Note: the PDK is modified. The flow below ran on ASAP7 with modified .lib files, in which the cells' delays, pin capacitances and power were randomly rescaled. The results are therefore not those of the original ASAP7. The other PDK files (.lef, .gds, wire RC) are unchanged.

--- src/rtl/retry_pkg.sv ---
// Shared types and helpers for the remote-retry responder.
// Holds the RRSM state encoding and LLRB pointer arithmetic.
package retry_pkg;

    localparam int RETRY_PTR_W = 8;
    localparam int RETRY_NUM_W = 5;

    typedef enum logic [1:0] {
        RRSM_NORMAL = 2'd0,
        RRSM_LLRACK = 2'd1,
        RRSM_REPLAY = 2'd2
    } rrsm_state_e;

    function automatic logic [RETRY_PTR_W-1:0] wrap_inc(
        input logic [RETRY_PTR_W-1:0] ptr,
        input logic [RETRY_PTR_W-1:0] wrap
    );
        if (ptr == wrap)
            return '0;
        return ptr + RETRY_PTR_W'(1);
    endfunction

    function automatic logic [RETRY_PTR_W:0] replay_count(
        input logic [RETRY_PTR_W-1:0] wrt,
        input logic [RETRY_PTR_W-1:0] req,
        input logic [RETRY_PTR_W-1:0] wrap
    );
        logic [RETRY_PTR_W:0] w_w;
        logic [RETRY_PTR_W:0] w_r;
        logic [RETRY_PTR_W:0] w_k;
        w_w = {1'b0, wrt};
        w_r = {1'b0, req};
        w_k = {1'b0, wrap};
        if (wrt >= req)
            return w_w - w_r;
        return w_w + w_k + (RETRY_PTR_W+1)'(1) - w_r;
    endfunction

endpackage

--- src/rtl/retry_rrsm_responder.sv ---
// Remote-retry responder: answers RETRY.REQ with a RETRY.ACK
// request, then rewinds the LLRB read pointer and replays flits.
module retry_rrsm_responder
    import retry_pkg::*;
#(
    parameter int PTR_W = RETRY_PTR_W,
    parameter int NUM_W = RETRY_NUM_W
) (
    input  logic             i_clk,
    input  logic             i_rst_n,
    input  logic             i_pl_lnk_up,
    input  logic [PTR_W-1:0] i_register_file_llr_wrap_value,
    input  logic [PTR_W-1:0] i_wrt_ptr,
    input  logic             unpacker_req_seq_flag,
    input  logic [PTR_W-1:0] unpacker_rdptr_eseq_num,
    input  logic [NUM_W-1:0] unpacker_retryreq_num,
    input  logic             controller_ack_sent_flag,
    input  logic             i_replay_ready,
    output logic             retry_send_ack_seq,
    output logic [NUM_W-1:0] retry_ack_num_retry,
    output logic [PTR_W-1:0] retry_ack_wrt_ptr,
    output logic             retry_ack_empty_bit,
    output logic             retry_rd_en,
    output logic [PTR_W-1:0] retry_rd_ptr,
    output logic             retry_replay_active,
    output logic             retry_replay_done,
    output logic             retry_req_err,
    output logic [1:0]       RRSM
);

    rrsm_state_e      r_state;
    logic             r_send_ack;
    logic [NUM_W-1:0] r_num_retry;
    logic [PTR_W-1:0] r_ack_wrt_ptr;
    logic             r_empty;
    logic [PTR_W-1:0] r_rd_ptr;
    logic [PTR_W:0]   r_cnt;
    logic             r_done;
    logic             r_err;

    rrsm_state_e      w_state;
    logic             w_send_ack;
    logic [NUM_W-1:0] w_num_retry;
    logic [PTR_W-1:0] w_ack_wrt_ptr;
    logic             w_empty;
    logic [PTR_W-1:0] w_rd_ptr;
    logic [PTR_W:0]   w_cnt;
    logic [PTR_W:0]   w_new_cnt;
    logic             w_done;
    logic             w_err;
    logic             w_req_vld;
    logic             w_req_bad;
    logic             w_accept;
    logic             w_cnt_zero;
    logic             w_rd_en;

    // Request qualification and the zero-latency replay read strobe
    always_comb begin
        w_req_vld  = unpacker_req_seq_flag & i_pl_lnk_up;
        w_req_bad  = unpacker_rdptr_eseq_num > i_register_file_llr_wrap_value;
        w_accept   = w_req_vld & ~w_req_bad;
        w_cnt_zero = (r_cnt == '0);
        w_new_cnt  = replay_count(i_wrt_ptr, unpacker_rdptr_eseq_num,
                                  i_register_file_llr_wrap_value);
        w_rd_en    = (r_state == RRSM_REPLAY) & i_replay_ready & ~w_cnt_zero
                   & ~w_accept & i_pl_lnk_up;
    end

    // Next state; a new request always wins over ack/last-read events
    always_comb begin
        w_state       = r_state;
        w_send_ack    = r_send_ack;
        w_num_retry   = r_num_retry;
        w_ack_wrt_ptr = r_ack_wrt_ptr;
        w_empty       = r_empty;
        w_rd_ptr      = r_rd_ptr;
        w_cnt         = r_cnt;
        w_done        = 1'b0;
        w_err         = 1'b0;
        if (!i_pl_lnk_up) begin
            w_state       = RRSM_NORMAL;
            w_send_ack    = 1'b0;
            w_num_retry   = '0;
            w_ack_wrt_ptr = '0;
            w_empty       = 1'b0;
            w_rd_ptr      = '0;
            w_cnt         = '0;
        end else if (w_accept) begin
            w_state       = RRSM_LLRACK;
            w_send_ack    = 1'b1;
            w_num_retry   = unpacker_retryreq_num;
            w_ack_wrt_ptr = i_wrt_ptr;
            w_rd_ptr      = unpacker_rdptr_eseq_num;
            w_cnt         = w_new_cnt;
            w_empty       = (w_new_cnt == '0);
        end else begin
            w_err = w_req_vld;
            case (r_state)
                RRSM_NORMAL: w_state = RRSM_NORMAL;
                RRSM_LLRACK: begin
                    if (controller_ack_sent_flag) begin
                        w_send_ack = 1'b0;
                        if (w_cnt_zero) begin
                            w_state = RRSM_NORMAL;
                            w_done  = 1'b1;
                        end else begin
                            w_state = RRSM_REPLAY;
                        end
                    end
                end
                RRSM_REPLAY: begin
                    if (w_rd_en) begin
                        w_rd_ptr = wrap_inc(r_rd_ptr,
                                            i_register_file_llr_wrap_value);
                        w_cnt    = r_cnt - (PTR_W+1)'(1);
                        if (r_cnt == (PTR_W+1)'(1)) begin
                            w_state = RRSM_NORMAL;
                            w_done  = 1'b1;
                        end
                    end
                end
                default: w_state = RRSM_NORMAL;
            endcase
        end
    end

    // State and response registers
    always_ff @(posedge i_clk or negedge i_rst_n) begin
        if (!i_rst_n) begin
            r_state       <= RRSM_NORMAL;
            r_send_ack    <= 1'b0;
            r_num_retry   <= '0;
            r_ack_wrt_ptr <= '0;
            r_empty       <= 1'b0;
            r_rd_ptr      <= '0;
            r_cnt         <= '0;
            r_done        <= 1'b0;
            r_err         <= 1'b0;
        end else begin
            r_state       <= w_state;
            r_send_ack    <= w_send_ack;
            r_num_retry   <= w_num_retry;
            r_ack_wrt_ptr <= w_ack_wrt_ptr;
            r_empty       <= w_empty;
            r_rd_ptr      <= w_rd_ptr;
            r_cnt         <= w_cnt;
            r_done        <= w_done;
            r_err         <= w_err;
        end
    end

    assign retry_send_ack_seq  = r_send_ack;
    assign retry_ack_num_retry = r_num_retry;
    assign retry_ack_wrt_ptr   = r_ack_wrt_ptr;
    assign retry_ack_empty_bit = r_empty;
    assign retry_rd_en         = w_rd_en;
    assign retry_rd_ptr        = r_rd_ptr;
    assign retry_replay_active = (r_state == RRSM_REPLAY);
    assign retry_replay_done   = r_done;
    assign retry_req_err       = r_err;
    assign RRSM                = r_state;

endmodule

--- config.mk ---
export PLATFORM = asap7
export DESIGN_NAME = retry_rrsm_responder
export DESIGN_NICKNAME = d
export VERILOG_FILES = /design/src/rtl/retry_pkg.sv /design/src/rtl/retry_rrsm_responder.sv
export SDC_FILE = /design/constraint.sdc
export NUM_CORES = 1
export LEC_CHECK = 0
export BUFFER_PORTS_ARGS = -buffer_cell BUFx2_ASAP7_75t_R
export CAP_MARGIN = 20
export CORE_MARGIN = 1
export CORE_UTILIZATION = 45
export CORNER = TC
export DETAILED_ROUTE_END_ITERATION = 10
export PLACE_DENSITY = 0.79
export SYNTH_ARGS = -nofsm -noshare
export SYNTH_HDL_FRONTEND = slang
export SYNTH_SLANG_ARGS = --single-unit
export TC_NLDM_LIB_FILES = /design/modified/asap7sc7p5t_AO_RVT_TT_nldm_211120.lib /design/modified/asap7sc7p5t_INVBUF_RVT_TT_nldm_220122.lib /design/modified/asap7sc7p5t_OA_RVT_TT_nldm_211120.lib /design/modified/asap7sc7p5t_SIMPLE_RVT_TT_nldm_211120.lib /design/modified/asap7sc7p5t_SEQ_RVT_TT_nldm_220123.lib
--- constraint.sdc ---
# times in ps, capacitances in fF
create_clock -name i_clk -period 1002 [get_ports i_clk]
set_input_delay 100.2 -clock i_clk [delete_from_list [all_inputs] [get_ports i_clk]]
set_output_delay 100.2 -clock i_clk [all_outputs]
set_load 3 [all_outputs]
--- asap7_excerpts/config.mk ---
# From asap7/config.mk (excerpt)
# The design's config.mk overrides what is set with ?=.
export DONT_USE_CELLS          = *x1p*_ASAP7* *xp*_ASAP7*
export DONT_USE_CELLS          += SDF* ICG*
export MIN_ROUTING_LAYER       ?= M2
export MIN_CLK_ROUTING_LAYER   ?= M4
export MAX_ROUTING_LAYER       ?= M7
--- asap7_excerpts/tech.lef ---
# From asap7/lef/asap7_tech_1x_201209.lef (excerpt)
LAYER M1
  TYPE ROUTING ;
  DIRECTION VERTICAL ;
  PITCH 0.036 ;
  WIDTH 0.018 ;
END M1
LAYER M2
  TYPE ROUTING ;
  DIRECTION HORIZONTAL ;
  WIDTH 0.018 ;
  PITCH 0.045 0.036 ;
END M2
LAYER M3
  TYPE ROUTING ;
  DIRECTION VERTICAL ;
  PITCH 0.036 ;
  WIDTH 0.018 ;
END M3
LAYER M4
  TYPE ROUTING ;
  DIRECTION HORIZONTAL ;
  PITCH 0.048 ;
  WIDTH 0.024 ;
END M4
LAYER M5
  TYPE ROUTING ;
  DIRECTION VERTICAL ;
  PITCH 0.048 ;
  WIDTH 0.024 ;
END M5
LAYER M6
  TYPE ROUTING ;
  DIRECTION HORIZONTAL ;
  PITCH 0.064 ;
  WIDTH 0.032 ;
END M6
LAYER M7
  TYPE ROUTING ;
  DIRECTION VERTICAL ;
  PITCH 0.064 ;
  WIDTH 0.032 ;
  TYPE ROUTING ;
  DIRECTION VERTICAL ;
END M7
# From asap7/lef/asap7sc7p5t_28_R_1x_220121a.lef (excerpt)
SITE asap7sc7p5t
  CLASS CORE ;
  SIZE 0.054 BY 0.270 ;
END asap7sc7p5t
--- asap7_excerpts/setRC.tcl ---
# From asap7/setRC.tcl (excerpt)
# kohm/um and fF/um, for estimates until the routed wires are extracted.
set_layer_rc -layer M2 -resistance 4.62311E-02 -capacitance 1.84542E-01
set_layer_rc -layer M3 -resistance 3.63251E-02 -capacitance 1.53955E-01
set_layer_rc -layer M4 -resistance 2.03083E-02 -capacitance 1.89434E-01
set_layer_rc -layer M5 -resistance 1.93005E-02 -capacitance 1.71593E-01
set_layer_rc -layer M6 -resistance 1.18619E-02 -capacitance 1.76146E-01
set_layer_rc -layer M7 -resistance 1.25311E-02 -capacitance 1.47030E-01
set_wire_rc -signal -resistance 3.23151E-02 -capacitance 1.73323E-01
set_wire_rc -clock -resistance 5.13971E-02 -capacitance 1.44549E-01
--- asap7_excerpts/modified/cells.lib ---
/* Modified .lib (not the original ASAP7 values) */
/* Excerpt of the modified library that the flow read. It holds, for a selection of cell families,
   the type with the most total area after synthesis (run 1). Some cells of the worst setup path
   after synthesis (run 1) are included. Delay tables are given for some arcs of that path, cut to
   the rows and columns near its slews and loads. Where several tables fit an arc's edges, the
   slowest sets its delay; tables that set no delay on this path are left out. Further tables are
   examples, with their first few index points only. Units and nominal conditions, the same in each
   file, are given once. Other cells, attributes and tables are omitted. */
/* /design/modified/asap7sc7p5t_AO_RVT_TT_nldm_211120.lib (modified) */
library (asap7sc7p5t_AO_RVT_TT_nldm_211120) {
  delay_model : table_lookup;
  capacitive_load_unit (1,ff);
  leakage_power_unit : "1pW";
  time_unit : "1ps";
  voltage_unit : "1V";
  nom_voltage : 0.7;
  lu_table_template (delay_template_7x7_x1) {
    variable_1 : input_net_transition;
    variable_2 : total_output_net_capacitance;
  }
  power_lut_template (power_template_7x7_x1) {
    variable_1 : input_transition_time;
    variable_2 : total_output_net_capacitance;
  }
  cell (AO211x2_ASAP7_75t_R) {
    area : 0.23328;
    pin (Y) {
      direction : output;
      function : "(A1 * A2) + (B) + (C)";
      timing () {
        related_pin : "C";
        timing_sense : positive_unate;
        timing_type : combinational;
        when : "(A1 * !A2 * !B)";
        cell_fall (delay_template_7x7_x1) {
          index_1 ("10, 20");
          index_2 ("1.44, 2.88, 5.76");
          values ( \
            "27.4886, 31.4723, 38.0689", \
            "30.8676, 34.842, 41.4313" \
          );
        }
      }
    }
    pin (A1) {
      direction : input;
      capacitance : 1.20319;
      rise_capacitance : 1.18333;
      fall_capacitance : 1.20319;
    }
    pin (A2) {
      direction : input;
      capacitance : 1.13368;
      rise_capacitance : 1.12357;
      fall_capacitance : 1.13368;
    }
    pin (B) {
      direction : input;
      capacitance : 1.09078;
      rise_capacitance : 1.07256;
      fall_capacitance : 1.09078;
    }
    pin (C) {
      direction : input;
      capacitance : 1.14363;
      rise_capacitance : 1.14363;
      fall_capacitance : 1.1412;
    }
  }
  cell (AO21x1_ASAP7_75t_R) {
    area : 0.08748;
    leakage_power () {
      value : 80.0798;
    }
    pin (Y) {
      direction : output;
      function : "(A1 * A2) + (B)";
      internal_power () {
        related_pin : "B";
        when : "(!A1 * !A2)";
        rise_power (power_template_7x7_x1) {
          index_1 ("5, 10");
          index_2 ("0.72, 1.44");
          values ( \
            "0.0929862, 0.0967159", \
            "0.089159, 0.092678" \
          );
        }
      }
    }
    pin (A1) {
      direction : input;
      capacitance : 0.739513;
      rise_capacitance : 0.739513;
      fall_capacitance : 0.728147;
    }
    pin (A2) {
      direction : input;
      capacitance : 0.758127;
      rise_capacitance : 0.758127;
      fall_capacitance : 0.757581;
    }
    pin (B) {
      direction : input;
      capacitance : 0.75908;
      rise_capacitance : 0.750798;
      fall_capacitance : 0.75908;
    }
  }
}
/* /design/modified/asap7sc7p5t_INVBUF_RVT_TT_nldm_220122.lib (modified) */
library (asap7sc7p5t_INVBUF_RVT_TT_nldm_211120) {
  lu_table_template (delay_template_7x7_x1) {
    variable_1 : input_net_transition;
    variable_2 : total_output_net_capacitance;
  }
  cell (BUFx2_ASAP7_75t_R) {
    area : 0.0729;
    leakage_power () {
      value : 87.3126;
    }
    pin (Y) {
      direction : output;
      function : "A";
    }
    pin (A) {
      direction : input;
      capacitance : 0.582364;
      rise_capacitance : 0.582364;
      fall_capacitance : 0.582311;
    }
  }
  cell (BUFx3_ASAP7_75t_R) {
    area : 0.08748;
    pin (Y) {
      direction : output;
      function : "A";
      timing () {
        related_pin : "A";
        timing_sense : positive_unate;
        timing_type : combinational;
        cell_rise (delay_template_7x7_x1) {
          index_1 ("5, 10, 20");
          index_2 ("5.76, 11.52");
          values ( \
            "35.5822, 48.3411", \
            "38.4293, 51.2027", \
            "43.6768, 56.3131" \
          );
        }
      }
    }
    pin (A) {
      direction : input;
      capacitance : 0.686253;
      rise_capacitance : 0.686253;
      fall_capacitance : 0.686227;
    }
  }
  cell (INVx1_ASAP7_75t_R) {
    area : 0.04374;
    leakage_power () {
      value : 34.788;
    }
    pin (Y) {
      direction : output;
      function : "!A";
      timing () {
        related_pin : "A";
        timing_sense : negative_unate;
        timing_type : combinational;
        cell_fall (delay_template_7x7_x1) {
          index_1 ("10, 20, 40, 80, 160, 320");
          index_2 ("0.72, 1.44, 2.88, 5.76, 11.52, 23.04");
          values ( \
            "9.9498, 13.1059, 19.1395, 31.1525, 55.1617, 103.279", \
            "13.0369, 17.2528, 23.7382, 35.7291, 59.8547, 107.76", \
            "17.117, 22.9912, 31.7123, 45.2132, 69.215, 117.041", \
            "22.3912, 30.5961, 42.8236, 60.8138, 87.7667, 135.654", \
            "29.0489, 40.2982, 57.2315, 82.2095, 118.847, 173.493", \
            "36.9035, 52.2436, 75.5748, 110.074, 160.835, 235.332" \
          );
        }
      }
    }
    pin (A) {
      direction : input;
      capacitance : 0.836903;
      rise_capacitance : 0.836903;
      fall_capacitance : 0.836523;
    }
  }
}
/* /design/modified/asap7sc7p5t_OA_RVT_TT_nldm_211120.lib (modified) */
library (asap7sc7p5t_OA_RVT_TT_nldm_211120) {
  lu_table_template (delay_template_7x7_x1) {
    variable_1 : input_net_transition;
    variable_2 : total_output_net_capacitance;
  }
  cell (OA211x2_ASAP7_75t_R) {
    area : 0.11664;
    leakage_power () {
      value : 167.953;
    }
    pin (Y) {
      direction : output;
      function : "(A1 * B * C) + (A2 * B * C)";
    }
    pin (A1) {
      direction : input;
      capacitance : 0.590591;
      rise_capacitance : 0.584579;
      fall_capacitance : 0.590591;
    }
    pin (A2) {
      direction : input;
      capacitance : 0.625459;
      rise_capacitance : 0.625148;
      fall_capacitance : 0.625459;
    }
    pin (B) {
      direction : input;
      capacitance : 0.476513;
      rise_capacitance : 0.476513;
      fall_capacitance : 0.468934;
    }
    pin (C) {
      direction : input;
      capacitance : 0.489389;
      rise_capacitance : 0.489389;
      fall_capacitance : 0.478986;
    }
  }
  cell (OAI21x1_ASAP7_75t_R) {
    area : 0.11664;
    pin (Y) {
      direction : output;
      function : "(!A1 * !A2) + (!B)";
      timing () {
        related_pin : "A2";
        timing_sense : negative_unate;
        timing_type : combinational;
        cell_rise (delay_template_7x7_x1) {
          index_1 ("10, 20");
          index_2 ("0.72, 1.44");
          values ( \
            "16.1334, 20.0582", \
            "19.5385, 23.748" \
          );
        }
      }
    }
    pin (A1) {
      direction : input;
      capacitance : 1.346;
      rise_capacitance : 1.346;
      fall_capacitance : 1.32743;
    }
    pin (A2) {
      direction : input;
      capacitance : 1.15252;
      rise_capacitance : 1.15252;
      fall_capacitance : 1.15243;
    }
    pin (B) {
      direction : input;
      capacitance : 1.51333;
      rise_capacitance : 1.51075;
      fall_capacitance : 1.51333;
    }
  }
}
/* /design/modified/asap7sc7p5t_SIMPLE_RVT_TT_nldm_211120.lib (modified) */
library (asap7sc7p5t_SIMPLE_RVT_TT_nldm_211120) {
  lu_table_template (delay_template_7x7_x1) {
    variable_1 : input_net_transition;
    variable_2 : total_output_net_capacitance;
  }
  power_lut_template (power_template_7x7_x1) {
    variable_1 : input_transition_time;
    variable_2 : total_output_net_capacitance;
  }
  cell (AND2x2_ASAP7_75t_R) {
    area : 0.08748;
    pin (Y) {
      direction : output;
      function : "(A * B)";
      timing () {
        related_pin : "A";
        timing_sense : positive_unate;
        timing_type : combinational;
        cell_fall (delay_template_7x7_x1) {
          index_1 ("10, 20, 40, 80, 160");
          index_2 ("1.44, 2.88, 5.76");
          values ( \
            "19.987, 22.9574, 27.7796", \
            "23.386, 26.249, 31.1038", \
            "29.4954, 32.4408, 37.3434", \
            "38.6488, 41.8115, 46.9551", \
            "51.5425, 55.043, 60.501" \
          );
        }
      }
    }
    pin (A) {
      direction : input;
      capacitance : 0.676656;
      rise_capacitance : 0.676656;
      fall_capacitance : 0.658144;
    }
    pin (B) {
      direction : input;
      capacitance : 0.736851;
      rise_capacitance : 0.736435;
      fall_capacitance : 0.736851;
    }
  }
  cell (AND3x1_ASAP7_75t_R) {
    area : 0.08748;
    leakage_power () {
      value : 62.4712;
    }
    pin (Y) {
      direction : output;
      function : "(A * B * C)";
    }
    pin (A) {
      direction : input;
      capacitance : 0.825657;
      rise_capacitance : 0.824743;
      fall_capacitance : 0.825657;
    }
    pin (B) {
      direction : input;
      capacitance : 0.774221;
      rise_capacitance : 0.774221;
      fall_capacitance : 0.757541;
    }
    pin (C) {
      direction : input;
      capacitance : 0.773206;
      rise_capacitance : 0.773206;
      fall_capacitance : 0.754988;
    }
  }
  cell (FAx1_ASAP7_75t_R) {
    area : 0.20412;
    leakage_power () {
      value : 110.338;
    }
    pin (CON) {
      direction : output;
      function : "(!A * !B) + (!A * !CI) + (!B * !CI)";
      timing () {
        related_pin : "CI";
        timing_sense : negative_unate;
        timing_type : combinational;
        when : "(!A * B)";
        cell_rise (delay_template_7x7_x1) {
          index_1 ("5, 10, 20");
          index_2 ("2.88, 5.76, 11.52");
          values ( \
            "50.8075, 82.9325, 146.96", \
            "52.9775, 85.4041, 149.462", \
            "57.3647, 89.7341, 153.768" \
          );
        }
      }
    }
    pin (SN) {
      direction : output;
      function : "(A * B * !CI) + (A * !B * CI) + (!A * B * CI) + (!A * !B * !CI)";
    }
    pin (A) {
      direction : input;
      capacitance : 1.80869;
      rise_capacitance : 1.80506;
      fall_capacitance : 1.80869;
    }
    pin (B) {
      direction : input;
      capacitance : 1.97674;
      rise_capacitance : 1.9759;
      fall_capacitance : 1.97674;
    }
    pin (CI) {
      direction : input;
      capacitance : 1.47952;
      rise_capacitance : 1.47738;
      fall_capacitance : 1.47952;
    }
  }
  cell (NAND2x1_ASAP7_75t_R) {
    area : 0.08748;
    leakage_power () {
      value : 46.5301;
    }
    pin (Y) {
      direction : output;
      function : "(!A) + (!B)";
      timing () {
        related_pin : "A";
        timing_sense : negative_unate;
        timing_type : combinational;
        cell_rise (delay_template_7x7_x1) {
          index_1 ("5, 10, 20");
          index_2 ("0.72, 1.44");
          values ( \
            "14.8393, 19.0781", \
            "17.2923, 21.6702", \
            "22.5235, 26.8189" \
          );
        }
      }
    }
    pin (A) {
      direction : input;
      capacitance : 1.0793;
      rise_capacitance : 1.0793;
      fall_capacitance : 1.03983;
    }
    pin (B) {
      direction : input;
      capacitance : 1.07946;
      rise_capacitance : 1.07784;
      fall_capacitance : 1.07946;
    }
  }
  cell (NOR2x1_ASAP7_75t_R) {
    area : 0.08748;
    leakage_power () {
      value : 73.0359;
    }
    pin (Y) {
      direction : output;
      function : "(!A * !B)";
      timing () {
        related_pin : "A";
        timing_sense : negative_unate;
        timing_type : combinational;
        cell_rise (delay_template_7x7_x1) {
          index_1 ("5, 10, 20");
          index_2 ("0.72, 1.44, 2.88");
          values ( \
            "13.2945, 17.3134, 25.2307", \
            "15.4483, 19.4989, 27.4574", \
            "18.8679, 23.3752, 31.3764" \
          );
        }
      }
    }
    pin (A) {
      direction : input;
      capacitance : 1.06144;
      rise_capacitance : 1.02157;
      fall_capacitance : 1.06144;
    }
    pin (B) {
      direction : input;
      capacitance : 1.07821;
      rise_capacitance : 1.07821;
      fall_capacitance : 1.07559;
    }
  }
  cell (OR3x1_ASAP7_75t_R) {
    area : 0.08748;
    leakage_power () {
      value : 88.9079;
    }
    pin (Y) {
      direction : output;
      function : "(A) + (B) + (C)";
    }
    pin (A) {
      direction : input;
      capacitance : 0.579679;
      rise_capacitance : 0.579679;
      fall_capacitance : 0.577624;
    }
    pin (B) {
      direction : input;
      capacitance : 0.542001;
      rise_capacitance : 0.530908;
      fall_capacitance : 0.542001;
    }
    pin (C) {
      direction : input;
      capacitance : 0.542281;
      rise_capacitance : 0.530154;
      fall_capacitance : 0.542281;
    }
  }
  cell (OR4x1_ASAP7_75t_R) {
    area : 0.10206;
    pin (Y) {
      direction : output;
      function : "(A) + (B) + (C) + (D)";
      timing () {
        related_pin : "B";
        timing_sense : positive_unate;
        timing_type : combinational;
        cell_fall (delay_template_7x7_x1) {
          index_1 ("10, 20, 40");
          index_2 ("0.72, 1.44");
          values ( \
            "34.6481, 38.6453", \
            "36.7856, 40.7721", \
            "41.3334, 45.3065" \
          );
        }
      }
    }
    pin (A) {
      direction : input;
      capacitance : 0.584252;
      rise_capacitance : 0.584252;
      fall_capacitance : 0.580648;
    }
    pin (B) {
      direction : input;
      capacitance : 0.540818;
      rise_capacitance : 0.530253;
      fall_capacitance : 0.540818;
    }
    pin (C) {
      direction : input;
      capacitance : 0.536821;
      rise_capacitance : 0.526288;
      fall_capacitance : 0.536821;
    }
    pin (D) {
      direction : input;
      capacitance : 0.555887;
      rise_capacitance : 0.543696;
      fall_capacitance : 0.555887;
    }
  }
  cell (TIEHIx1_ASAP7_75t_R) {
    area : 0.04374;
    leakage_power () {
      value : 0.596246;
    }
    pin (H) {
      direction : output;
      function : "1";
    }
  }
  cell (XNOR2x2_ASAP7_75t_R) {
    area : 0.16038;
    leakage_power () {
      value : 144.288;
    }
    pin (Y) {
      direction : output;
      function : "(A * B) + (!A * !B)";
      timing () {
        related_pin : "A";
        timing_sense : positive_unate;
        timing_type : combinational;
        when : "B";
        cell_rise (delay_template_7x7_x1) {
          index_1 ("5, 10");
          index_2 ("1.44, 2.88, 5.76");
          values ( \
            "35.7506, 41.784, 52.1453", \
            "37.6355, 43.6682, 54.0315" \
          );
        }
      }
      internal_power () {
        related_pin : "B";
        when : "!A";
        rise_power (power_template_7x7_x1) {
          index_1 ("5, 10, 20");
          index_2 ("1.44, 2.88");
          values ( \
            "0.293815, 0.298517", \
            "0.291439, 0.295947", \
            "0.287941, 0.292449" \
          );
        }
      }
    }
    pin (A) {
      direction : input;
      capacitance : 1.06019;
      rise_capacitance : 1.05555;
      fall_capacitance : 1.06019;
    }
    pin (B) {
      direction : input;
      capacitance : 1.02498;
      rise_capacitance : 1.02498;
      fall_capacitance : 0.910989;
    }
  }
}
/* /design/modified/asap7sc7p5t_SEQ_RVT_TT_nldm_220123.lib (modified) */
library (asap7sc7p5t_SEQ_RVT_TT_nldm_220123) {
  lu_table_template (delay_template_7x7) {
    variable_1 : input_net_transition;
    variable_2 : total_output_net_capacitance;
  }
  power_lut_template (passive_power_template_7x1) {
    variable_1 : input_transition_time;
  }
  cell (DFFASRHQNx1_ASAP7_75t_R) {
    area : 0.37908;
    leakage_power () {
      value : 317.411;
    }
    pin (QN) {
      direction : output;
      function : "IQN";
      timing () {
        related_pin : "CLK";
        timing_sense : non_unate;
        timing_type : rising_edge;
        cell_rise (delay_template_7x7) {
          index_1 ("5, 10, 20");
          index_2 ("0.72, 1.44");
          values ( \
            "48.2088, 53.0842", \
            "49.8301, 54.7039", \
            "52.9841, 57.8742" \
          );
        }
      }
    }
    pin (CLK) {
      direction : input;
      capacitance : 0.490673;
      rise_capacitance : 0.490673;
      fall_capacitance : 0.488762;
      internal_power () {
        when : "(!D * !RESETN * !SETN * !QN)";
        rise_power (passive_power_template_7x1) {
          index_1 ("5, 10, 20");
          values ( \
            "0.168219, 0.166388, 0.163314" \
          );
        }
      }
    }
    pin (D) {
      direction : input;
      capacitance : 0.59538;
      rise_capacitance : 0.59538;
      fall_capacitance : 0.59228;
    }
    pin (RESETN) {
      direction : input;
      capacitance : 0.784177;
      rise_capacitance : 0.784177;
      fall_capacitance : 0.781563;
    }
    pin (SETN) {
      direction : input;
      capacitance : 1.14422;
      rise_capacitance : 1.14187;
      fall_capacitance : 1.14422;
    }
    ff (IQN,IQNN) {
      clear : "!SETN";
      clocked_on : "CLK";
      next_state : "!D";
      preset : "!RESETN";
    }
  }
}
Results with the modified .lib:
## Word level (Yosys, flattened, before mapping)

Cells that the tools add are included.

- Bits in registers: 36
- Latch bits: 0
- RAM bits: 0
- Memory bits (read-only): 0
- Memories: 0

- $add $sub $neg: 6
- Multipliers: 0
- Div/mod/pow operators: 0
- Magnitude comparators: 2
- Equal/unequal tests: 12
- Shift-type cells: 0
- Mux-type cells: 44
- Bitwise logic cells: 9
- Reduce and logical (&&, ||, !) cells: 5

Operators with widths:

| cell | number |
|---|---|
| 2-to-1 mux 8 bit | 8 |
| 2-to-1 mux 9 bit | 6 |
| 2-to-1 mux 1 bit | 20 |
| logical NOT 9 bit | 2 |
| 2-to-1 mux 2 bit | 6 |
| inequality test 3 x 1 -> 1 bit, second input constant | 4 |
| 2-to-1 mux 5 bit | 2 |
| adder 8 x 8 -> 9 bit | 1 |
| adder 9 x 1 -> 9 bit, second input constant | 1 |
| == test 9 x 1 -> 1 bit, second input constant | 1 |
| subtractor 8 x 8 -> 9 bit | 1 |
| subtractor 9 x 1 -> 9 bit, second input constant | 1 |
| subtractor 9 x 8 -> 9 bit | 1 |
| adder 8 x 1 -> 8 bit, second input constant | 1 |
| == test 8 bit | 1 |
| >= comparator 8 bit | 1 |
| greater-than comparator 8 bit | 1 |
| AND 1 bit | 6 |
| inequality test 4 x 2 -> 1 bit, second input constant | 1 |
| inequality test 4 x 3 -> 1 bit, second input constant | 1 |
| inequality test 4 bit, second input constant | 1 |
| one-hot mux 2 bit (2 select lines) | 1 |
| AND reduction 2 bit | 2 |
| inverter 1 bit | 3 |
| 5 further kinds | 5 |

## Depth between registers and ports, before layout

Gate-level depths: netlist (run 1).

- Depth in word-level cells: 15
- Mapped depth: 15
- Depth with buffers taken out: 14

## Worst setup path after synthesis (run 1)

No wires, ideal clock.

- Path kind: in2reg
- Start point: in unpacker_rdptr_eseq_num[2]
- End point: reg r_empty, in the netlist retry_ack_empty_bit
- Data arrival time: 662.7 ps
- Data required time: 975.3 ps
- Slack: 312.5 ps
- Stages: 15
- Cells stage by stage: BUFx3 > INVx1 > AO22x1 > AO221x1 > AND2x2 > MAJx2 > MAJx2 > FAx1 > INVx1 > AND2x2 > AO21x1 > OR4x1 > AO211x2 > OR4x1 > OAI21x1

- Cells in the longest elaborated chain, start to end: 6
- Elaborated cells on any way between the ends: 13

RTL lines:

| element | line | RTL |
|---|---|---|
| start: declaration | retry_rrsm_responder.sv:15 | `input logic [PTR_W-1:0] unpacker_rdptr_eseq_num,` |
| subtractor 8 x 8 -> 9 bit or >= comparator 8 bit (tied branches) | retry_pkg.sv:35, retry_pkg.sv:34 |  |
| 2-to-1 mux 9 bit or 2-to-1 mux 1 bit (tied branches) | retry_pkg.sv:34 | `if (wrt >= req)` |
| 2-to-1 mux 9 bit | retry_pkg.sv:36 | `return w_w + w_k + (RETRY_PTR_W+1)'(1) - w_r;` |
| logical NOT 9 bit | retry_rrsm_responder.sv:95 | `w_empty = (w_new_cnt == '0);` |
| 2-to-1 mux 1 bit | retry_rrsm_responder.sv:88 | `end else if (w_accept) begin` |
| 2-to-1 mux 1 bit | retry_rrsm_responder.sv:80 | `if (!i_pl_lnk_up) begin` |
| end signal: assignment | retry_rrsm_responder.sv:144 | `r_empty <= w_empty;` |
| end: declaration | retry_rrsm_responder.sv:35 | `logic r_empty;` |

Parallel ways exist; a longest one is shown, timed or not. The select of a mux whose other input is x is not followed.
A chain may end at the register's enable or synchronous reset.

## Worst setup path in the final report (run 1)

- Start point: in unpacker_rdptr_eseq_num[3]
- End point: out retry_rd_en

- Cells in the longest elaborated chain, start to end: 6

RTL lines:

| element | line | RTL |
|---|---|---|
| greater-than comparator 8 bit | retry_rrsm_responder.sv:60 | `w_req_bad = unpacker_rdptr_eseq_num > i_register_file_llr_wrap_value;` |
| inverter 1 bit | retry_rrsm_responder.sv:61 | `w_accept = w_req_vld & ~w_req_bad;` |
| AND 1 bit | retry_rrsm_responder.sv:61 |  |
| inverter 1 bit | retry_rrsm_responder.sv:66 | `& ~w_accept & i_pl_lnk_up;` |
| AND 1 bit (2 in a row) | retry_rrsm_responder.sv:66 |  |
| end: declaration | retry_rrsm_responder.sv:23 | `output logic retry_rd_en,` |

Every way passes these cells.

## The excerpt's cells in the synthesized netlist (run 1)

Cells by type:

| library cell | number | area of all instances (µm²) |
|---|---|---|
| DFFASRHQNx1 | 36 | 13.647 |
| AO21x1 | 42 | 3.674 |
| XNOR2x2 | 19 | 3.047 |
| INVx1 | 59 | 2.581 |
| FAx1 | 10 | 2.041 |
| AND3x1 | 22 | 1.925 |
| AND2x2 | 19 | 1.662 |
| NAND2x1 | 13 | 1.137 |
| OA211x2 | 9 | 1.050 |
| OR3x1 | 11 | 0.962 |
| BUFx2 | 7 | 0.510 |
| AO211x2 | 2 | 0.467 |
| OAI21x1 | 4 | 0.467 |
| NOR2x1 | 5 | 0.437 |
| OR4x1 | 4 | 0.408 |
| BUFx3 | 4 | 0.350 |
| TIEHIx1 | 1 | 0.044 |
| types not in the excerpt (23) | 107 | 13.938 |
| all cells | 374 | 48.347 |

## Cell delays on the worst setup path before layout (run 1)

No wires, ideal clock.

- Path kind: in2reg
- Arrival at the input port: 100.2 ps

Arc by arc:

| library cell | arc | edges | input transition (ps) | output load (fF) | cell delay (ps) |
|---|---|---|---|---|---|
| BUFx3 | A -> Y | rise -> rise | 0.0 | 6.25 | 33.8 |
| INVx1 | A -> Y | rise -> fall | 36.3 | 1.06 | 19.0 |
| AO22x1 | B2 -> Y | fall -> fall | 20.5 | 0.64 | 32.5 |
| AO221x1 | C -> Y | fall -> fall | 12.4 | 0.66 | 35.5 |
| AND2x2 | A -> Y | fall -> fall | 13.7 | 2.93 | 24.3 |
| MAJx2 | C -> Y | fall -> fall | 13.6 | 0.95 | 40.6 |
| MAJx2 | C -> Y | fall -> fall | 15.1 | 1.48 | 43.0 |
| FAx1 | CI -> CON | fall -> rise | 17.6 | 3.18 | 59.6 |
| INVx1 | A -> Y | rise -> fall | 104.8 | 8.69 | 82.6 |
| AND2x2 | A -> Y | fall -> fall | 100.2 | 0.76 | 40.4 |
| AO21x1 | B -> Y | fall -> fall | 10.4 | 1.30 | 28.3 |
| OR4x1 | B -> Y | fall -> fall | 17.0 | 1.14 | 38.5 |
| AO211x2 | C -> Y | fall -> fall | 16.9 | 0.56 | 27.4 |
| OR4x1 | D -> Y | fall -> fall | 9.9 | 1.15 | 39.3 |
| OAI21x1 | A2 -> Y | fall -> rise | 16.8 | 0.60 | 17.7 |

- Data arrival time: 662.7 ps
- Data required time: 975.3 ps
- Slack: 312.5 ps

Results with the modified .lib:
==> results.txt, run 1 <==
outcome = finished clean
H-Tree Depth = 2
Main synth FF type = DFFASRHQNx1
largest net degree at the start of global routing = 37
register area share after synthesis = 0.282
CP Class = in2out
syn avg cell area = 0.129 um2
final setup vio count = 0
share of layout cells above drive strength 1 = 0.376
Final Instance Count excl. Fillers = 544
FILL cells = 596
placer congestion estimate = 0.535
number of global-route vias before repair = 3,573
Worst-Skew Late Latency = 94 ps
RR Startpoint = r_cnt[3]
FP Rows = 38
placed cell count = 536
gr ovfl total = 0
Tmin final = 677 ps
Yosys cell types = 40
root buf cell = BUFx2
relative slew slack = 0.172
Critical Path AT = 577 ps
Vias/cell = 6.88
peak supply drop = 0.669 mV
clock sink count = 36
total wire length = 1.01 mm
worst hold path type = in2reg
CP startpoint kind = input pin
die width = 12.4 um
DR iter-0 viols = 100
area of the mapped netlist = 48.3 um2
async set-or-reset flop fraction in the synthesized netlist = 1.00
Resized cells post-CTS = 0
final hold vios = 0
setup_tns = 0 ps
CORE AREA = 106 um2
Hold Buf Count CTS = 0
Critical Path RT = 902 ps
die area = 153 um2
Pleak = 28.7 nW
top-level port count = 64
Seq cells post-synth = 36
Crit. Startpoint = unpacker_rdptr_eseq_num[3]
PwrDens = 2010 nW/um2
Fmax = 1480 MHz
# port buffers = 63
total track usage = 0.0830
CTS tree = built
post-synthesis cell count = 374
Detailed Place HPWL = 826 um
first-pass GRT wire length = 1.65 mm
Layout area overhead = 16.3%
Worst Hold Launch = unpacker_retryreq_num[1]
WL/cell = 1.85 um
Worst setup EP type = primary output
Final ANT Viol Nets = 0
Remaining DRCs = 0
Clk pin slew, worst setup/hold paths = 61 ps
Vias = 3,742
RSZ-0062 raised after global routing = no
Max FO, Critical Path = 11
Slew Limit Fails = 0
period utilization = 0.676
skew final = 8.53 ps
Pre-Repair DR Iteration Count = 4
CTS Buffer Depth = 2
max cap viols = 0
ant diodes = 0
Die H = 12.4 um
Worst Tran Pin Value = 265 ps
post-CTS setup buffers = 0
Synth Warn # = 1
CTS buffer count = 5
fin nets = 512
Starting Density = 0.457
## where the power goes
part / leakage [nW] / internal (mW) / switching (mW)
clock network: 0.467 / 0.00635 / 0.0154
logic: 22.3 / 0.0253 / 0.0419
registers: 5.88 / 0.0199 / 0.00419
total: 28.7 / 0.0515 / 0.0615
## critical path: stages
cell and delay [ps]:
BUFx2 44, XNOR2x2 73, NAND2x1 28, OA21x2 48, OAI21x1 62, NAND2x1 126, AND2x2 44, BUFx2 45
## logic make-up (layout without fill, tap and decap cells)
group | Yosys count | after routing | synth area share
AOI/OAI and AO/OA | 106 | 106 | 0.248
xor gates and xnor gates | 39 | 39 | 0.130
adders and majority gates | 20 | 20 | 0.0694
buffers and inverters | 77 | 136 | 0.0862
DFF | 36 | 36 | 0.282
other | 1 | 36 | 0.000905
and+or+nand+nor | 95 | 95 | 0.184
## final timing paths
path	to	slack, ps	depth (start not counted)
max in group asynchronous	retry_rd_ptr[2]	889	2
worst max-delay path	retry_rd_en	325	8
min in group asynchronous	retry_ack_num_retry[1]	70	2
worst min-delay path	retry_ack_num_retry[1]	30	2
worst min register to register	r_cnt[4]	66	1
worst max register to register	r_cnt[0]	521	8
## layout by cell type (no fill, tap or decap), types with 2 or more instances in the layout
cell / count
AO21x1: 42
OR3x1: 11
AOI22x1: 3
INVx2: 3
TIEHIx1: 36
OA21x2: 8
OAI22x1: 3
NAND2x1: 13
AO22x1: 9
OA211x2: 9
MAJx2: 10
AO32x1: 13
AND3x1: 22
AO211x2: 2
FAx1: 10
AOI21x1: 5
NOR2x1: 5
BUFx2: 69
OAI21x1: 4
OR4x1: 4
AND4x1: 7
AOI211x1: 3
AND2x2: 19
DFFASRHQNx1: 36
AO221x1: 3
BUFx3: 3
INVx1: 59
XOR2x2: 18
OR2x2: 10
XNOR2x2: 19
## stage by stage
| stage | hold slack, ps | setup slack (ps) | power [mW] | area (um2) | utilization |
|---|---|---|---|---|---|
| after CTS | 28.0 | 329 | 0.113 | 56.2 | 0.531 |
| after floorplan | 63.2 | 313 | 0.0804 | 49.9 | - |
| final | 30.4 | 325 | 0.113 | 56.2 | 0.531 |
| after detailed placement | 66.2 | 246 | 0.0917 | 55.5 | 0.525 |
| after global routing | 22.3 | 311 | 0.118 | 56.2 | 0.531 |
| after global placement | 65.9 | 263 | 0.0908 | 55.5 | 0.525 |
## synth_stat cells, types with 7 or more instances
cell type	number	area (um2)
AND2x2	19	1.66
AND3x1	22	1.92
AND4x1	7	0.714
AO21x1	42	3.67
AO22x1	9	1.18
AO32x1	13	1.52
BUFx2	7	0.510
DFFASRHQNx1	36	13.6
FAx1	10	2.04
INVx1	59	2.58
MAJx2	10	1.31
NAND2x1	13	1.14
OA211x2	9	1.05
OA21x2	8	0.816
OR2x2	10	0.875
OR3x1	11	0.962
XNOR2x2	19	3.05
XOR2x2	18	2.89
## routing by layer
layer / track usage / part of all wire / wire length [um]
M6: 0 / 0 / 0
M3: 0.176 / 0.52 / 525
M7: 0 / 0 / 0
M2: 0.179 / 0.35 / 349
M5: 0.0272 / 0.048 / 48
M4: 0.0229 / 0.083 / 84
## registers in the layout (all words and copies together) (netlist names)
signal and flops:
r_cnt 9, retry_req_err 1, retry_rd_ptr 8, retry_send_ack_seq 1, retry_ack_wrt_ptr 8, retry_replay_done 1
retry_ack_empty_bit 1, retry_ack_num_retry 5, RRSM 2
## cell type report
| class | count | area (um2) | share of cell area |
|---|---|---|---|
| Clock buffer | 7 | 0.612 | 0.0109 |
| Multi-Input combinational cell | 260 | 30.5 | 0.542 |
| Sequential cell | 36 | 13.6 | 0.243 |
| Clock inverter | 1 | 0.0729 | 0.00130 |
| Tie cell | 36 | 1.57 | 0.0280 |
| Timing Repair Buffer | 66 | 4.86 | 0.0864 |
| Tap cell | 76 | 2.22 | 0.0394 |
| Inverter | 62 | 2.76 | 0.0490 |
(Power assumes the default switching activity.)
==> run 2: changes to the inputs <==
--- a/config.mk
+++ b/config.mk
@@ -5,13 +5,14 @@
 export SDC_FILE = /design/constraint.sdc
 export NUM_CORES = 1
 export LEC_CHECK = 0
+export ABC_AREA = 1
 export BUFFER_PORTS_ARGS = -buffer_cell BUFx2_ASAP7_75t_R
 export CAP_MARGIN = 20
 export CORE_MARGIN = 1
 export CORE_UTILIZATION = 45
 export CORNER = TC
 export DETAILED_ROUTE_END_ITERATION = 10
-export PLACE_DENSITY = 0.79
+export PLACE_DENSITY = 0.78
 export SYNTH_ARGS = -nofsm -noshare
 export SYNTH_HDL_FRONTEND = slang
 export SYNTH_SLANG_ARGS = --single-unit
==> constraint.sdc (replaced) <==
# times in ps, capacitances in fF
create_clock -name i_clk -period 660 [get_ports i_clk]
set_input_delay 66 -clock i_clk [delete_from_list [all_inputs] [get_ports i_clk]]
set_output_delay 66 -clock i_clk [all_outputs]
set_load 3 [all_outputs]
Results with the modified .lib:
==> run 2 against run 1 <==
Compared with the run above: sequential cell count unchanged; worst setup slack got worse by 200 ps; first-iteration DRC count is 37% lower; cell area rose by 3.5%; clock power grew 49%; non-clock buffer count rose by 12; critical path depth up 7; routed wire length fell by 2.1%; sequential power grew 44%; global-route usage down 0.18 points.
==> results.txt, run 2 <==
outcome = finished clean
# port buffers = 63
Critical Path RT = 736 ps
Crit. path cell count = 15
r2r setup slk = 194 ps
CP bufs+invs = 2
RSZ-0062 raised after global routing = no
area of the mapped netlist = 49.3 um2
first-pass GRT wire length = 1.64 mm
async set-or-reset flop fraction in the synthesized netlist = 1.00
top-level port count = 64
worst hold path type = in2reg
Resized cells post-CTS = 0
routed length on M4 = 95 um
Worst Tran Pin Value = 183 ps
sequential share of power = 0.209
syn avg cell area = 0.123 um2
root buf cell = BUFx2
peak supply drop = 1.41 mV
Worst-Skew Late Latency = 96 ps
CORE AREA = 107 um2
area of placed instances = 57.1 um2
Worst setup EP type = register
Gate power share = 0.596
RR Startpoint = r_cnt[1]
placer congestion estimate = 0.560
leading area contributor after synthesis = DFFASRHQNx1
Worst Hold Launch = i_pl_lnk_up
Hold Buf Count CTS = 6
Int Power = 0.0717 mW
worst reg2reg path depth = 9
Main synth FF type = DFFASRHQNx1
Sw Pwr = 0.0941 mW
max incr delay on CP = 80 ps
register area share after synthesis = 0.277
Synth area leaders = DFFASRHQNx1, XOR2x2, NAND2x1, AND2x2, INVx1
Design Area, Final = 58.2 um2
Slew Limit Fails = 0
final setup vio count = 0
Tmin final = 537 ps
Worst Hold End = retry_req_err
clock sink count = 36
die area = 156 um2
Fmax = 1860 MHz
DR iter-0 viols = 63
WL M3 = 485 um
CP startpoint kind = input pin
max cap viols = 0
CTS tree = built
period utilization = 0.814
Routed M2 length = 367 um
CTS buffer count = 5
number of global-route vias before repair = 3,517
Max FO, Critical Path = 8
Yosys cell types = 34
post-CTS setup buffers = 0
Vias/cell = 6.31
clock group share of total power = 0.195
H-Tree Depth = 2
Clk pin slew, worst setup/hold paths = 61 ps
total track usage = 0.0812
Vias = 3,681
largest net degree at the start of global routing = 37
Critical Path AT = 613 ps
sequence of cells on the critical path = BUFx2 > XNOR2x2 > AND2x2 > AOI21x1 > NOR2x1 > OA22x2 > FAx1 > INVx1 > AND2x2 > OA21x2 > AOI21x1 > AND2x2 > AND2x2 > AND3x1 > AO21x1
most common cell after layout, fill and taps aside = BUFx2
CTS Buffer Depth = 2
sw frac = 0.568
ant diodes = 0
number of flip-flops in the largest register = 9
Yosys top cell area share = 0.277
share of layout cells above drive strength 1 = 0.349
Starting Density = 0.461
CP Class = in2reg
skew final = 9.33 ps
most frequent cells in the layout = BUFx2, INVx1, DFFASRHQNx1, TIEHIx1, NAND2x1
gr ovfl total = 0
die width = 12.5 um
commonest cells in the netlist = INVx1, DFFASRHQNx1, NAND2x1
Detailed Place HPWL = 826 um
top-count cell post-synth = INVx1
post-synthesis cell count = 400
Reg with most FFs = r_cnt
hold path depth = 2
FF-to-FF End = retry_rd_ptr[5]
setup_tns = 0 ps
PwrDens = 2850 nW/um2
Remaining DRCs = 0
Pre-Repair DR Iteration Count = 4
Worst path most repeated cell = AND2x2
Slowest-stage cell, CP = XNOR2x2
Final ANT Viol Nets = 0
Layout area overhead = 17.9%
FP Rows = 38
final hold vios = 0
Die H = 12.5 um
total wire length = 987 um
Synth Warn # = 1
fin nets = 551
WL/cell = 1.69 um
relative slew slack = 0.427
Pleak = 30.8 nW
CP delay by family, top = simple AND/OR/NAND/NOR gates
Seq cells post-synth = 36
## run 2: power by group through the flow
stage          combinational [mW]  clock (mW)  sequential (mW)
2_1_floorplan              0.0822           0           0.0345
3_3_place_gp               0.0973           0           0.0356
3_5_place_dp               0.0984           0           0.0356
4_1_cts                    0.0991      0.0328           0.0347
5_1_grt                     0.104      0.0348           0.0351
6_report                   0.0988      0.0324           0.0347
## run 2: through the flow
stage	total power, mW	util	setup slack [ps]	hold WS [ps]	cells
floorplan	0.117	-	40.4	46.1	435
global placement	0.133	0.534	40.0	67.5	569
detailed placement	0.134	0.534	28.0	68.8	569
CTS	0.167	0.544	122	5.01	583
global route	0.174	0.544	104	1.59	583
finish	0.166	0.544	123	5.89	583
## run 2: final cells by class
type / instances / area [um2]
fill: 571 / 48.7
multi-input combinational: 281 / 31.1
inverter: 68 / 3.09
clock inverter: 2 / 0.117
sequential: 36 / 13.6
timing repair buffer: 78 / 5.88
tap: 76 / 2.22
tie: 36 / 1.57
clock buffer: 6 / 0.539
## run 2: worst max path at each step
stage,startpoint,endpoint,slack (ps)
after floorplan,unpacker_rdptr_eseq_num[1],retry_ack_empty_bit,40
after global placement,unpacker_rdptr_eseq_num[4],retry_ack_empty_bit,40
after detailed placement,unpacker_rdptr_eseq_num[4],retry_ack_empty_bit,28
after CTS,unpacker_rdptr_eseq_num[3],retry_rd_en,122
after global routing,unpacker_rdptr_eseq_num[5],retry_rd_en,104
final,unpacker_rdptr_eseq_num[4],retry_ack_empty_bit,123
## run 2: routing by layer
layer,part of all wire,vias to the layer above,GRT usage
M6,0,0,0
M7,0,-,0
M3,0.49,180,0.165
M4,0.096,44,0.0212
M1,-,1450,-
M5,0.039,2,0.0227
M2,0.37,2005,0.188
## run 2: logic make-up after synthesis
group,after synthesis,share of synthesized area
compound gates,96,0.221
flops,36,0.277
buf+inv,82,0.0916
other cells,1,0.000887
xor+xnor,33,0.107
simple gates,140,0.256
fa+ha+maj,12,0.0467
==> run 3: changes to the inputs <==
--- a/config.mk
+++ b/config.mk
@@ -12,7 +12,7 @@
 export CORE_UTILIZATION = 45
 export CORNER = TC
 export DETAILED_ROUTE_END_ITERATION = 10
-export PLACE_DENSITY = 0.78
+export PLACE_DENSITY = 0.81
 export SYNTH_ARGS = -nofsm -noshare
 export SYNTH_HDL_FRONTEND = slang
 export SYNTH_SLANG_ARGS = --single-unit
==> constraint.sdc (replaced) <==
# times in ps, capacitances in fF
create_clock -name i_clk -period 480 [get_ports i_clk]
set_input_delay 48 -clock i_clk [delete_from_list [all_inputs] [get_ports i_clk]]
set_output_delay 48 -clock i_clk [all_outputs]
set_load 3 [all_outputs]
Results with the modified .lib:
==> run 3 against run 2 <==
Compared with the run above: via count rose by 10%; routed wire length up 8.3%; total power increased by 46%; worst setup slack got worse by 120 ps; first-iteration DRC count increased by 44%.
==> results.txt, run 3 (same netlist as run 2, synthesis figures left out) <==
Fmax = 2120 MHz
first-pass GRT wire length = 1.77 mm
CP startpoint kind = input pin
final hold slack = 6.27 ps
most frequent cells in the layout = BUFx2, BUFx3, INVx1
gr ovfl total = 0
peak supply drop = 1.40 mV
Clk pin slew, worst setup/hold paths = 65 ps
Slew Limit Fails = 0
Remaining DRCs = 0
CTS tree = built
relative slew slack = 0.517
Worst setup EP type = register
Critical Path AT = 551 ps
worst setup margin = 7.32 ps
skew final = 11.3 ps
Detailed Place HPWL = 898 um
most common cell after layout, fill and taps aside = BUFx2
Critical Path RT = 559 ps
share of layout cells above drive strength 1 = 0.434
CTS Buffer Depth = 2
worst hold path type = in2async
dpl ws = -96.6 ps
Layout area overhead = 31.1%
Worst Tran Pin Value = 155 ps
FP Rows = 38
placed cell count = 622
Die H = 12.5 um
die width = 12.5 um
Pwr Total = 0.243 mW
sequence of cells on the critical path = BUFx2 > XNOR2x2 > AND2x2 > AOI21x1 > NOR2x1 > OA22x2 > FAx1 > BUFx6f > AND2x2 > AO21x1 > INVx1 > OR3x1 > AOI21x1 > AND2x2 > AND2x2 > AND3x1 > AO21x1
total track usage = 0.0884
outcome = finished clean
top-level port count = 64
total wire length = 1.07 mm
CTS buffer count = 5
Worst-Skew Late Latency = 99 ps
max incr delay on CP = 67 ps
final hold vios = 0
Tmin final = 473 ps
PwrDens = 3750 nW/um2
period utilization = 0.985
Worst path most repeated cell = AND2x2
Pre-Repair DR Iteration Count = 3
max cap viols = 0
RSZ-0062 raised after global routing = no
ant diodes = 0
Pleak = 36.3 nW
final setup vio count = 0
root buf cell = BUFx2
Max FO, Critical Path = 4
# port buffers = 63
worst reg2reg path depth = 10
routed length on M4 = 101 um
die area = 156 um2
number of global-route vias before repair = 3,952
fin nets = 622
WL M3 = 570 um
CORE AREA = 107 um2
WL/cell = 1.63 um
Routed M2 length = 357 um
H-Tree Depth = 2
DR iter-0 viols = 91
CP Class = in2reg
number of flip-flops in the largest register = 9
Final Instance Count excl. Fillers = 654
setup_tns = 0 ps
Reg with most FFs = r_cnt
Starting Density = 0.461
Vias/cell = 6.20
Vias = 4,053
clock sink count = 36
Slowest-stage cell, CP = XNOR2x2
largest net degree at the start of global routing = 23
Final ANT Viol Nets = 0
placer congestion estimate = 0.537
run 3: cell types whose count changed in the layout (fill, tap and decap cells not counted), sizes merged:
cell and change:
BUF +70, INV +1
run 3: layout make-up:
cell class,count,area [um2]
Inverter,68,3.16
Clock inverter,3,0.190
Sequential cell,36,13.6
Tie cell,36,1.57
Fill cell,569,42.3
Multi-Input combinational cell,281,31.2
Clock buffer,5,0.365
Timing Repair Buffer,149,12.3
Tap cell,76,2.22
run 3: stage by stage:
stage / util / cell area [um2]
2_1_floorplan: - / 51.1
3_3_place_gp: 0.582 / 62.2
3_5_place_dp: 0.582 / 62.2
4_1_cts: 0.598 / 63.9
5_1_grt: 0.605 / 64.7
6_report: 0.605 / 64.7
run 3: critical path, delay by kind of cell:
| kind | cells | cell delay, ps |
|---|---|---|
| AND/OR/NAND/NOR | 7 | 161 |
| buffers and inverters | 3 | 105 |
| XOR/XNOR | 1 | 67 |
| adder cells (fa/ha/maj) | 1 | 42 |
| AO/OA/AOI/OAI | 5 | 125 |
run 3: final timing paths:
check	end	slack, ps	start
setup / recovery	retry_ack_empty_bit	7	unpacker_rdptr_eseq_num[3]
hold / removal	RRSM[0]	6	i_rst_n
setup reg to reg	retry_rd_ptr[0]	31	r_cnt[0]
hold reg to reg	retry_rd_ptr[7]	67	retry_rd_ptr[7]
max in group asynchronous	retry_ack_wrt_ptr[0]	330	i_rst_n
min in group i_clk	retry_ack_empty_bit	9	i_pl_lnk_up
run 3: layer usage:
layer | vias to the layer above | global-route usage | share of wire
M7 | - | 0 | 0
M6 | 0 | 0 | 0
M5 | 0 | 0.0244 | 0.036
M4 | 40 | 0.0238 | 0.094
M3 | 219 | 0.194 | 0.53
M2 | 2201 | 0.186 | 0.33
M1 | 1593 | - | -
run 3: timing repair:
action                                  CTS  global route
setup buffers                             2             4
resized for setup                         1             2
endpoints found under the setup margin    1             2
pin swaps                                 1             5
endpoints found under the hold margin    31             5
hold buffers                             13             5
run 3: power by group:
part | leakage [nW] | internal, mW | switching, mW
Combinational | 30.1 | 0.0565 | 0.0955
Sequential | 5.85 | 0.0400 | 0.00745
Clock | 0.340 | 0.00816 | 0.0352
Total | 36.3 | 0.105 | 0.138
